$ cat src/rtl/wb_core_arbiter.sv
// Two-to-one Wishbone B4 pipelined arbiter: fetch and LSU masters share one bus port.
// Ownership is held for a whole bus cycle; outstanding requests are tracked per owner.
module wb_core_arbiter #(
  parameter int ADDR_W    = 32,
  parameter int DATA_W    = 32,
  parameter int MAX_OUTST = 4
) (
  input  logic                clk_i,
  input  logic                rstn_i,
  input  logic                if_cyc_i,
  input  logic                if_stb_i,
  input  logic                if_we_i,
  input  logic [ADDR_W-1:0]   if_adr_i,
  input  logic [DATA_W/8-1:0] if_sel_i,
  input  logic [DATA_W-1:0]   if_dat_i,
  output logic [DATA_W-1:0]   if_dat_o,
  output logic                if_ack_o,
  output logic                if_err_o,
  output logic                if_stall_o,
  input  logic                lsu_cyc_i,
  input  logic                lsu_stb_i,
  input  logic                lsu_we_i,
  input  logic [ADDR_W-1:0]   lsu_adr_i,
  input  logic [DATA_W/8-1:0] lsu_sel_i,
  input  logic [DATA_W-1:0]   lsu_dat_i,
  output logic [DATA_W-1:0]   lsu_dat_o,
  output logic                lsu_ack_o,
  output logic                lsu_err_o,
  output logic                lsu_stall_o,
  output logic                s_cyc_o,
  output logic                s_stb_o,
  output logic                s_we_o,
  output logic [ADDR_W-1:0]   s_adr_o,
  output logic [DATA_W/8-1:0] s_sel_o,
  output logic [DATA_W-1:0]   s_dat_o,
  input  logic [DATA_W-1:0]   s_dat_i,
  input  logic                s_ack_i,
  input  logic                s_err_i,
  input  logic                s_stall_i
);

  localparam int CNT_W = $clog2(MAX_OUTST + 1);
  localparam logic [CNT_W-1:0] C_MAX = CNT_W'(MAX_OUTST);

  typedef enum logic [1:0] {IDLE, GNT_IF, GNT_LSU} state_t;

  state_t           r_state;
  state_t           w_next;
  logic             r_last;   // 1: LSU was granted most recently
  logic [CNT_W-1:0] r_outst;

  logic w_own_cyc;
  logic w_own_stb;
  logic w_full;
  logic w_arb;
  logic w_resp_ok;
  logic w_inc;
  logic w_dec;

  function automatic logic [CNT_W-1:0] f_next_outst(input logic [CNT_W-1:0] cur,
                                                    input logic inc, input logic dec);
    if (inc && !dec)
      return cur + CNT_W'(1);
    else if (dec && !inc && cur != '0)
      return cur - CNT_W'(1);
    return cur;
  endfunction

  always_comb begin
    w_own_cyc = 1'b0;
    w_own_stb = 1'b0;
    s_we_o    = 1'b0;
    s_adr_o   = '0;
    s_sel_o   = '0;
    s_dat_o   = '0;
    case (r_state)
      GNT_IF: begin
        w_own_cyc = if_cyc_i;
        w_own_stb = if_stb_i;
        s_we_o    = if_we_i;
        s_adr_o   = if_adr_i;
        s_sel_o   = if_sel_i;
        s_dat_o   = if_dat_i;
      end
      GNT_LSU: begin
        w_own_cyc = lsu_cyc_i;
        w_own_stb = lsu_stb_i;
        s_we_o    = lsu_we_i;
        s_adr_o   = lsu_adr_i;
        s_sel_o   = lsu_sel_i;
        s_dat_o   = lsu_dat_i;
      end
      default: ;
    endcase
  end

  assign w_full  = (r_outst == C_MAX);
  assign s_cyc_o = w_own_cyc;
  assign s_stb_o = w_own_cyc & w_own_stb & ~w_full;

  // Responses with nothing outstanding (late acks after an abort) are dropped.
  assign w_resp_ok = s_cyc_o & (r_outst != '0);
  assign w_inc     = s_stb_o & ~s_stall_i;
  assign w_dec     = (s_ack_i | s_err_i) & w_resp_ok;

  assign if_dat_o    = s_dat_i;
  assign lsu_dat_o   = s_dat_i;
  assign if_ack_o    = (r_state == GNT_IF)  & s_ack_i & w_resp_ok;
  assign if_err_o    = (r_state == GNT_IF)  & s_err_i & w_resp_ok;
  assign lsu_ack_o   = (r_state == GNT_LSU) & s_ack_i & w_resp_ok;
  assign lsu_err_o   = (r_state == GNT_LSU) & s_err_i & w_resp_ok;
  assign if_stall_o  = (r_state == GNT_IF)  ? (s_stall_i | w_full) : 1'b1;
  assign lsu_stall_o = (r_state == GNT_LSU) ? (s_stall_i | w_full) : 1'b1;

  // Arbitrate in IDLE or whenever the current owner has released cyc.
  assign w_arb = ~w_own_cyc;

  always_comb begin
    w_next = r_state;
    if (w_arb) begin
      case ({if_cyc_i, lsu_cyc_i})
        2'b10:   w_next = GNT_IF;
        2'b01:   w_next = GNT_LSU;
        2'b11:   w_next = r_last ? GNT_IF : GNT_LSU;
        default: w_next = IDLE;
      endcase
    end
  end

  always_ff @(posedge clk_i or negedge rstn_i) begin
    if (!rstn_i) begin
      r_state <= IDLE;
      r_last  <= 1'b1;
      r_outst <= '0;
    end else begin
      r_state <= w_next;
      if (w_arb) begin
        r_outst <= '0;
        if (w_next == GNT_IF)
          r_last <= 1'b0;
        else if (w_next == GNT_LSU)
          r_last <= 1'b1;
      end else begin
        r_outst <= f_next_outst(r_outst, w_inc, w_dec);
      end
    end
  end

endmodule

$ cat config.mk
export PLATFORM = ihp-sg13g2
export DESIGN_NAME = wb_core_arbiter
export DESIGN_NICKNAME = d
export VERILOG_FILES = /design/src/rtl/wb_core_arbiter.sv
export SDC_FILE = /design/constraint.sdc
export NUM_CORES = 1
export LEC_CHECK = 0
export BUFFER_PORTS_ARGS = -buffer_cell sg13g2_buf_2
export CORE_ASPECT_RATIO = 1.4
export CORE_UTILIZATION = 31
export DETAILED_ROUTE_END_ITERATION = 8
export GPL_ROUTABILITY_DRIVEN = 0
export GPL_TIMING_DRIVEN = 0
export HOLD_SLACK_MARGIN = 0.08
export PLACE_DENSITY = 0.89
export SYNTH_ARGS = -nofsm -noshare
export SYNTH_HDL_FRONTEND = slang
export SYNTH_SLANG_ARGS = --single-unit
$ cat constraint.sdc
create_clock -name clk_i -period 2.9 [get_ports clk_i]
set_clock_uncertainty 0.05 [all_clocks]
set_input_delay 0.58 -clock clk_i [delete_from_list [all_inputs] [get_ports clk_i]]
set_output_delay 0.58 -clock clk_i [all_outputs]
set_load 0.05 [all_outputs]
=== Word-level counts from Yosys, hierarchy flattened ===
Cells that the tools add are included.

* Register bits: 6
* Output and inout port bits: 141

* Add/subtract/negate cells: 2
* Equality and inequality tests: 9
* Multiplexer cells: 20
* Bitwise gates (word level): 18
* Reduce and logical (&&, ||, !) cells: 8

{| class="wikitable"
|+ Operator list
! kind !! count
|-
| $pmux W32 S2 || 2
|-
| $and A1 B1 Y1 || 13
|-
| $mux W3 || 4
|-
| $eq A2 B2 Y1 const B || 4
|-
| $pmux W4 S2 || 1
|-
| $mux W1 || 7
|-
| $eq A2 B1 Y1 const B || 3
|-
| $pmux W1 S2 || 3
|-
| $pmux W2 S3 || 1
|-
| $mux W2 || 2
|-
| $add A3 B1 Y3 const B || 1
|-
| $eq A3 B3 Y1 const B || 1
|-
| $logic_and A1 B1 Y1 || 3
|-
| $not A1 Y1 || 3
|-
| $reduce_bool A3 Y1 || 1
|-
| $sub A3 B1 Y3 const B || 1
|-
| $logic_not A1 Y1 || 2
|-
| $ne A2 B1 Y1 const B || 1
|-
| $or A1 B1 Y1 || 2
|-
| $reduce_and A2 Y1 || 1
|-
| $reduce_bool A2 Y1 || 1
|}

=== Longest topological paths before layout ===
Gate-level depths: netlist of run 1.

* Depth in word-level cells: 13
* Gate-level depth with buffers: 6
* Depth with buffers taken out: 5

=== Worst setup path after synthesis of run 1 ===
OpenSTA, ideal clock, no wires.

* Path kind: input -> output
* Start point: input port if_cyc_i
* End point: output port if_ack_o
* Data arrival time: 1.279 ns
* Data required time: 2.270 ns
* Setup slack: 0.991 ns
* Stages: 5
* Path through: nand3b_1 > and2_1 > a21oi_1 > nand2_1 > nor2_1

* Cells in the longest elaborated chain, start to end: 3

{| class="wikitable"
|+ RTL lines
! element !! RTL line !! text
|-
| start: declaration || 10 || <nowiki>input logic if_cyc_i,</nowiki>
|-
| $pmux W1 S2 || 76 || <nowiki>case (r_state)</nowiki>
|-
| $and A1 B1 Y1 || 102 || <nowiki>assign w_resp_ok = s_cyc_o & (r_outst != '0);</nowiki>
|-
| $and A1 B1 Y1 || 108 || <nowiki>assign if_ack_o = (r_state == GNT_IF) & s_ack_i & w_resp_ok;</nowiki>
|-
| end: declaration || 17 || <nowiki>output logic if_ack_o,</nowiki>
|}

No other way between the ends.

=== Final worst setup path of run 1 ===
* Start point: register r_state[1]
* End point: output port s_dat_o[11]

* Cells in the longest elaborated chain, start to end: 2

{| class="wikitable"
|+ RTL lines
! element !! RTL line !! text
|-
| start: declaration || 47 || <nowiki>state_t r_state;</nowiki>
|-
| start signal: assignment || 136 || <nowiki>r_state <= w_next;</nowiki>
|-
| $eq A2 B2 Y1 or $eq A2 B1 Y1 (tied branches) || 76 ||
|-
| $pmux W32 S2 * || 76 ||
|-
| end: declaration || 35 || <nowiki>output logic [DATA_W-1:0] s_dat_o,</nowiki>
|}

Mark *: on every way between the ends. The rest lies on a longest branch, timed or not.

==> metrics, run 1 <==
outcome complete, no violations; maximum vdd drop 2.10 mV; register bit total from synthesis 6; clock buffer depth 2; overall die height 143 µm; Reg clk slew, reported paths around 0.030 ns; CTS Hold Bufs 0; Cell Area, Placed around 5300 µm²; fin. max-slew vios 0; crit path max fanout 8; Starting Density 31.9%; post-route design area 5350 µm²; layout net count 771; Fillers 439; post-synthesis sequential area ratio ~11%; max-fanout violation count 0; total congestion overflow 0; Synth Cell Area 2590 µm²; post_cts resized 0; # diodes 0; post-layout util 65.8%; Final Hold Fails 0; post-CTS setup buffer count 0; crit end category output port; Core ar. 8130 µm²; routed via count 2944; max_cap viols 0; Port-buffer cells ~290; CTS tree done; R2R cell count 5; global-route wire length before repair 21500 µm; Rows 28; Startpoint Class register; setup TNS 0 ns; syn_nets approximately 460; Crit path required time around 2.3 ns; r2r setup slk 1.73 ns; crit path launch r_state[1]$_DFF_PN0_; Final Cycle Share between 70% and 80%; final setup vio count 0; Worst Max-Slew Pin Slew 0.209 ns; Final Non-Filler Cells 590; number of antenna violations at the first check in global routing 0; Syn Inst Count 284; Worst R2R End r_outst[1]$_DFFE_PN0P_; H-tree levels 1; number of global-route vias before repair 2718; Placed Cells 587; CTS sink cnt 6; die area approximately 16000 µm²; Tmin final 2.11 ns; top_reg_cell synth dfrbpq_1; io pins 320; share of layout cells above drive strength 1 50.0%; Mapped Avg Cell Area 9.12 µm²; sum of net half-perimeters after detailed placement 14500 µm; post-synth cell types 23; leakage power about 220 nW; drt via density 4.99; area reported by Yosys stat 2590 µm²; Pwr Density 153 nW/µm²; drt initial violations 266; largest net degree at the start of global routing 9; tap cells 0; Final ANT Viol Nets 0; Setup crit end s_dat_o[11]; RSZ-0062 raised after global routing false; Layout area overhead 107%; clock insertion delay at the later pin of the skew report 0.16 ns; synth warn 1; Total GRT Usage roughly an eighth; Worst Hold Class register to register; DRT Wirelength roughly 16000 µm; # DRC 0; cts bufs inserted 3; critical path arrival 1.48 ns; start of the worst register-to-register path r_state[0]$_DFF_PN0_; fmax 0.473 GHz; Setup Crit Path Kind register to output port; Min Hold Slack 0.268 ns; die width 112 µm; post-DR wirelength/cell about 27 µm; root buffer cell buf_4; relative slew slack 91.6%; drt first pass iters 4
-- cell usage in the layout (no fill, tap or decap), types with 4 or more instances in the layout --
cell type / count
inv_1: 73
o21ai_1: 10
nor2b_1: 4
buf_1: 96
nand2_1: 5
buf_2: 288
nor2_1: 9
a22oi_1: 69
a21oi_1: 8
dfrbpq_1: 6
-- worst min-delay path by stage --
stage / endpoint / slack (ns) / from / cells after the start
2_1_floorplan: r_last$_DFFE_PN1P_ / 0.24 / r_last$_DFFE_PN1P_ / 2
3_3_place_gp: r_last$_DFFE_PN1P_ / 0.25 / r_last$_DFFE_PN1P_ / 2
3_5_place_dp: r_last$_DFFE_PN1P_ / 0.26 / r_last$_DFFE_PN1P_ / 2
4_1_cts: r_last$_DFFE_PN1P_ / 0.27 / r_last$_DFFE_PN1P_ / 2
5_1_grt: r_last$_DFFE_PN1P_ / 0.29 / r_last$_DFFE_PN1P_ / 2
6_report: r_last$_DFFE_PN1P_ / 0.27 / r_last$_DFFE_PN1P_ / 2
-- power breakdown --
group	internal, mW	switching [mW]
registers	0.120	0.00578
clock network	0.0376	0.0182
logic	0.204	0.432
total	0.362	0.456
-- cell families after synthesis --
| logic type | share of synthesized area (%) |
|---|---|
| XOR/XNOR | 0.561 |
| buffers and inverters | 38.2 |
| AO/OA/AOI/OAI | 35.3 |
| multiplexers | 0.772 |
| AND/OR/NAND/NOR | 13.9 |
| flip-flops | 11.4 |
-- worst max-delay path, cell delays in order, from the launching register on --
cell and delay [ns]:
dfrbpq_1 0.26, nor2b_1 0.13, buf_1 0.10, buf_1 0.17, buf_1 0.15, buf_1 0.20
a22oi_1 0.12, inv_1 0.04, buf_2 0.15
-- cells in the mapped netlist (2+ instances only) --
cell | instances | area share, %
and2_1 | 2 | 0.70
a21oi_1 | 8 | 2.8
nor2_1 | 9 | 2.5
dfrbpq_1 | 6 | 11
buf_1 | 80 | 22
nor4_2 | 3 | 2.5
o21ai_1 | 10 | 3.5
nor2b_1 | 4 | 1.4
nand2b_1 | 2 | 0.70
nand2_1 | 5 | 1.4
nand3b_1 | 3 | 1.5
a22oi_1 | 69 | 29
inv_1 | 73 | 15
-- metal layers --
| layer | vias to the layer above | wire length (µm) | GRT usage (%) |
|---|---|---|---|
| Metal1 | 1498 | - | - |
| Metal2 | 1326 | 7820 | 32.1 |
| Metal3 | 120 | 7120 | 18.6 |
| Metal4 | 0 | 780 | 0.455 |
| Metal5 | - | 0 | 0 |
-- flip-flops by register name, summed over array words and instances, names as in the netlist --
register / flops
r_outst: 3
r_state: 2
r_last: 1
-- cell type report --
cell class                      count  area, µm²  area share [%]
Timing Repair Buffer              303       2720            50.8
Multi-Input combinational cell    124       1310            24.4
Buffer                             81        590            11.0
Inverter                           73        397            7.42
Sequential cell                     6        294            5.49
Clock buffer                        3       43.5           0.814
-- stage by stage --
stage,power (mW),setup slack (ns)
after global placement,0.741,0.960
after CTS,0.819,0.759
after global routing,0.859,0.638
after floorplan,0.527,0.991
final,0.818,0.785
after detailed placement,0.761,0.927
(Power assumes the default switching activity.)
==> run 2: changes to the inputs <==
--- a/config.mk
+++ b/config.mk
@@ -5,6 +5,7 @@
 export SDC_FILE = /design/constraint.sdc
 export NUM_CORES = 1
 export LEC_CHECK = 0
+export ABC_AREA = 1
 export BUFFER_PORTS_ARGS = -buffer_cell sg13g2_buf_2
 export CORE_ASPECT_RATIO = 1.4
 export CORE_UTILIZATION = 31
@@ -12,7 +13,7 @@
 export GPL_ROUTABILITY_DRIVEN = 0
 export GPL_TIMING_DRIVEN = 0
 export HOLD_SLACK_MARGIN = 0.08
-export PLACE_DENSITY = 0.89
+export PLACE_DENSITY = 0.84
 export SYNTH_ARGS = -nofsm -noshare
 export SYNTH_HDL_FRONTEND = slang
 export SYNTH_SLANG_ARGS = --single-unit
==> constraint.sdc (replaced) <==
create_clock -name clk_i -period 2.2 [get_ports clk_i]
set_clock_uncertainty 0.05 [all_clocks]
set_input_delay 0.44 -clock clk_i [delete_from_list [all_inputs] [get_ports clk_i]]
set_output_delay 0.44 -clock clk_i [all_outputs]
set_load 0.05 [all_outputs]
==> metrics, run 2 <==
layout net count 845; sum of net half-perimeters after detailed placement 14700 µm; io pins 320; max_cap viols 0; leakage power 243 nW; routed via count 2975; Final Cycle Share 86.6%; drt initial violations between 100 and 150; Largest register FFs 3; overall die height 150 µm; Yosys top cell area share a little under a quarter; Crit path required time 1.71 ns; # diodes 0; global-route wire length before repair roughly 22000 µm; Reg clk slew, reported paths approximately 0.030 ns; relative slew slack 92.6%; clock buffer depth 2; Seq. cell area 294 µm²; Startpoint Class register; register with the most flip-flops r_outst; Top Usage Layer GRT Metal2; area used by multi-input combinational logic roughly 1600 µm²; Metal4 usage less than 1%; Mapped Avg Cell Area 8.15 µm²; commonest non-fill, non-tap cell in the layout buf_2; Fillers 543; Min Hold Slack around 0.26 ns; max-fanout violation count 0; cts bufs inserted 3; Final Hold Fails 0; RSZ-0062 raised after global routing false; top_reg_cell synth dfrbpq_1; outcome complete, no violations; cell accounting for the most synthesized area o21ai_1; Final Non-Filler Cells 664; syn_nets roughly 540; largest net degree at the start of global routing 9; Layout area overhead 94.7%; share of layout cells above drive strength 1 44.9%; register bit total from synthesis 6; setup TNS 0 ns; post-DR wirelength/cell 23.7 µm; Port-buffer cells approximately 290; CTS Hold Bufs 0; Metal2 Use GR 30.7%; CTS tree done; Placed Cells 661; total congestion overflow 0; post-synthesis sequential area ratio 10.1%; number of antenna violations at the first check in global routing 0; critical path arrival 1.42 ns; commonest non-fill, non-tap cells in the layout 287 x buf_2, 94 x buf_1, 90 x nand2_1; drt via density 4.48; clock insertion delay at the later pin of the skew report around 0.16 ns; fin. max-slew vios 0; Core ar. 8940 µm²; post-layout util 63.5%; drt first pass iters 4; Worst Max-Slew Pin Slew 0.187 ns; H-tree levels 1; die width 117 µm; synth warn 1; total power approximately 1.8 mW; Tmin final ~1.9 ns; crit end category output port; Worst Hold Class register to register; top cells by area, synth o21ai_1 23%, nand2_1 22%, buf_1 19%; # DRC 0; cell with the most instances after synthesis nand2_1; tap cells 0; Metal3 Use GR 16.3%; DRT Wirelength 15800 µm; Largest regs r_outst x3, r_state x2, r_last x1; Rows 29; crit path max fanout 8; Setup Crit Path Kind register to output port; root buffer cell buf_4; number of global-route vias before repair 2853; maximum vdd drop slightly below 3 mV; Starting Density 32.6%; Commonest cells post-synth 90 x nand2_1, 80 x inv_1, 78 x buf_1; Pwr Density 315 nW/µm²; post-synth cell types 16; Synth Cell Area between 2000 and 3000 µm²; post_cts resized 0; Total GRT Usage 11.3%; post-CTS setup buffer count 0; fmax 0.525 GHz; final setup vio count 0; Final ANT Viol Nets 0; Syn Inst Count 358; die area 17500 µm²; CTS sink cnt 6
[run 2: changes by cell type after synthesis, sizes merged, moves of 3 or more]
cell    previous run  this run
o21ai             10        74
inv               73        82
nand2              5        91
a22oi             69         0
nand3              1         7
nand3b             3         0
nor4               4         0
[run 2: final timing paths]
kind,endpoint,start,slack (ns),cells past startpoint
max,s_adr_o[26],r_state[1]$_DFF_PN0_,0.29,9
min,r_outst[0]$_DFFE_PN0P_,r_outst[0]$_DFFE_PN0P_,0.26,1
max reg2reg,r_outst[0]$_DFFE_PN0P_,r_state[1]$_DFF_PN0_,0.74,11
min reg2reg,r_outst[0]$_DFFE_PN0P_,r_outst[0]$_DFFE_PN0P_,0.26,1
max in group asynchronous,r_outst[0]$_DFFE_PN0P_,rstn_i,1.62,1
min in group asynchronous,r_last$_DFFE_PN1P_,rstn_i,0.46,1
[run 2: power by group]
group | switching [mW] | total (mW) | internal, mW
sequential | 0.0188 | 0.216 | 0.198
combinational | 1.07 | 1.50 | 0.429
clock | 0.0256 | 0.0753 | 0.0496
total | 1.11 | 1.79 | 0.676
[run 2: routing by layer]
| layer | wire, µm | up-vias |
|---|---|---|
| Metal1 | - | 1628 |
| Metal5 | 0 | - |
| Metal3 | 6340 | 53 |
| Metal2 | 9150 | 1294 |
| Metal4 | 270 | 0 |
[run 2: area by class of cell]
class / count / area share (%)
repair buffers: 303 / 47.9
multi-input cells: 191 / 27.8
plain buffers: 79 / 10.4
inverters: 82 / 8.05
flip-flops and latches: 6 / 5.17
clock buffers: 3 / 0.767
[run 2: cell families (layout without fill, tap and decap cells)]
group	Yosys count	in the layout	synth area share [%]
compound gates	80	80	25.1
xor+xnor	1	1	0.498
simple gates	110	110	28.5
flops	6	6	10.1
buf+inv	161	467	35.9
[run 2: stage by stage]
stage / setup slack, ns / cell area [µm²]
finish: 0.294 / 5680
global route: 0.150 / 5680
CTS: 0.253 / 5680
detailed placement: 0.334 / 5640
global placement: 0.493 / 5520
floorplan: 0.421 / 2920
[run 2: critical path, cell delays in order (launching register included)]
cell and delay (ns):
dfrbpq_1 0.23, inv_4 0.04, nor2_2 0.06, buf_8 0.08, buf_1 0.17, buf_1 0.14
buf_1 0.19, nand2_1 0.08, o21ai_1 0.06, buf_2 0.19
==> run 3: changes to the inputs <==
==> constraint.sdc (replaced) <==
create_clock -name clk_i -period 1.85 [get_ports clk_i]
set_clock_uncertainty 0.05 [all_clocks]
set_input_delay 0.37 -clock clk_i [delete_from_list [all_inputs] [get_ports clk_i]]
set_output_delay 0.37 -clock clk_i [all_outputs]
set_load 0.05 [all_outputs]
==> metrics, run 3 (synthesized netlist as in run 2, its figures left out) <==
number of antenna violations at the first check in global routing 0; cts bufs inserted 3; Crit path required time 1.43 ns; Tmin final 1.73 ns; RSZ-0062 raised after global routing false; # DRC 0; DR WL Metal4 between 200 and 250 µm; tap cells 0; largest net degree at the start of global routing 9; commonest non-fill, non-tap cells in the layout 290 x buf_2, 90 x nand2_1, 90 x buf_1; Worst Max-Slew Pin Slew 0.180 ns; global-route wire length before repair roughly 22000 µm; Hold Crit Endpoint r_outst[0]$_DFFE_PN0P_; R2R cell count 8; Switching Power 1.32 mW; Placed Cells about 660; relative slew slack 92.8%; layout net count 845; Core ar. 8940 µm²; Logic pwr share 83.8%; Final ANT Viol Nets 0; share of layout cells above drive strength 1 45.5%; Setup Crit Path Kind primary input to output port; commonest non-fill, non-tap cell in the layout buf_2; Startpoint Class primary input; routed via count between 2k and 3k; H-tree levels 1; Reg clk slew, reported paths 0.03 ns; area used by multi-input combinational logic between 1500 and 2000 µm²; Max Used Layer Metal4; Total GRT Usage a little under an eighth; pre-CTS setup slack 0.124 ns; hold_sp r_outst[0]$_DFFE_PN0P_; sw frac 62.0%; number of global-route vias before repair 2856; Pwr Density approximately 380 nW/µm²; Worst R2R End r_outst[0]$_DFFE_PN0P_; Final Hold Fails 0; Port-buffer cells 287; setup TNS 0 ns; Starting Density 32.6%; Fillers 540; Largest register FFs 3; leakage power 243 nW; post-layout util 63.7%; maximum vdd drop approximately 4 mV; Final Cycle Share 93.6%; total congestion overflow 0; max-fanout violation count 0; clock power share 4.2%; CTS Hold Bufs 0; CTS sink cnt 6; Metal3 WL post-DR between 6000 and 7000 µm; Metal2 WL just over 9000 µm; Rows 29; Final Non-Filler Cells 664; drt first pass iters 4; io pins 320; crit end category output port; sum of net half-perimeters after detailed placement 14700 µm; start of the worst register-to-register path r_state[0]$_DFF_PN0_; root buffer cell buf_4; # diodes 0; crit path max fanout 8; Min Hold Slack 0.255 ns; register with the most flip-flops r_outst; r2r setup slk 0.43 ns; Seq. cell area between 200 and 300 µm²; Internal Power 811 µW; sequential power share 12.0%; overall die height 150 µm; clock insertion delay at the later pin of the skew report between 0.15 and 0.2 ns; critical path arrival between 1 and 1.5 ns; final setup vio count 0; clock buffer depth 2; post-DR wirelength/cell 23.7 µm; worst setup margin 0.118 ns; die area 17500 µm²; fmax ~0.58 GHz; drt initial violations 110; drt via density 4.50; fin. max-slew vios 0; Largest regs r_outst x3, r_state x2, r_last x1; Worst Hold Class register to register; CTS tree done; DRT Wirelength 15800 µm; die width 117 µm; max_cap viols 0; Layout area overhead 95.1%; Hold Crit Depth 1; outcome complete, no violations
run 3: cell types whose count changed in the layout (fill, tap and decap cells not counted):
cell   delta
buf_1     -4
buf_4     +1
buf_2     +3
run 3: power groups by stage:
stage          clock network, mW  logic, mW  registers [mW]
6_report                  0.0890       1.79           0.257
2_1_floorplan                  0       1.18           0.255
4_1_cts                   0.0896       1.79           0.257
3_5_place_dp                   0       1.78           0.259
5_1_grt                   0.0968       1.90           0.261
3_3_place_gp                   0       1.72           0.257
run 3: how the worst max path moves through the flow:
| stage | startpoint | end | slack (ns) |
|---|---|---|---|
| floorplan | if_cyc_i | if_ack_o | 0.21 |
| global placement | if_cyc_i | if_ack_o | 0.28 |
| detailed placement | if_cyc_i | if_ack_o | 0.12 |
| CTS | r_state[1]$_DFF_PN0_ | s_adr_o[13] | 0.02 |
| global route | r_state[0]$_DFF_PN0_ | s_adr_o[13] | 0.01 |
| finish | if_cyc_i | if_err_o | 0.12 |
run 3: area by class of cell:
cell class / count / area share [%]
Sequential cell: 6 / 5.16
Inverter: 82 / 8.03
Multi-Input combinational cell: 191 / 27.7
Clock buffer: 3 / 0.765
Buffer: 79 / 10.4
Timing Repair Buffer: 303 / 48.0
run 3: per-stage QoR:
stage	instance area [µm²]	total power, mW
3_3_place_gp	5520	1.98
4_1_cts	5680	2.14
3_5_place_dp	5640	2.04
2_1_floorplan	2920	1.44
5_1_grt	5690	2.25
6_report	5690	2.14
run 3: what timing repair did:
action | 4_1_cts | 5_1_grt
gates resized for setup | 1 | 4
setup buffers | 0 | 0
endpoints found under the setup margin | 2 | 46
run 3: worst max-delay path: stages:
cell,delay [ns]
buf_2,0.07
nand3_1,0.13
nand2_2,0.08
buf_1,0.17
nand2_1,0.11
inv_1,0.08
nand2_1,0.07
nor2_1,0.06
buf_2,0.15
run 3: metal layers:
metal,vias to the layer above,track usage [%]
Metal4,0,0.139
Metal1,1627,-
Metal2,1305,30.7
Metal5,-,0
Metal3,54,16.3
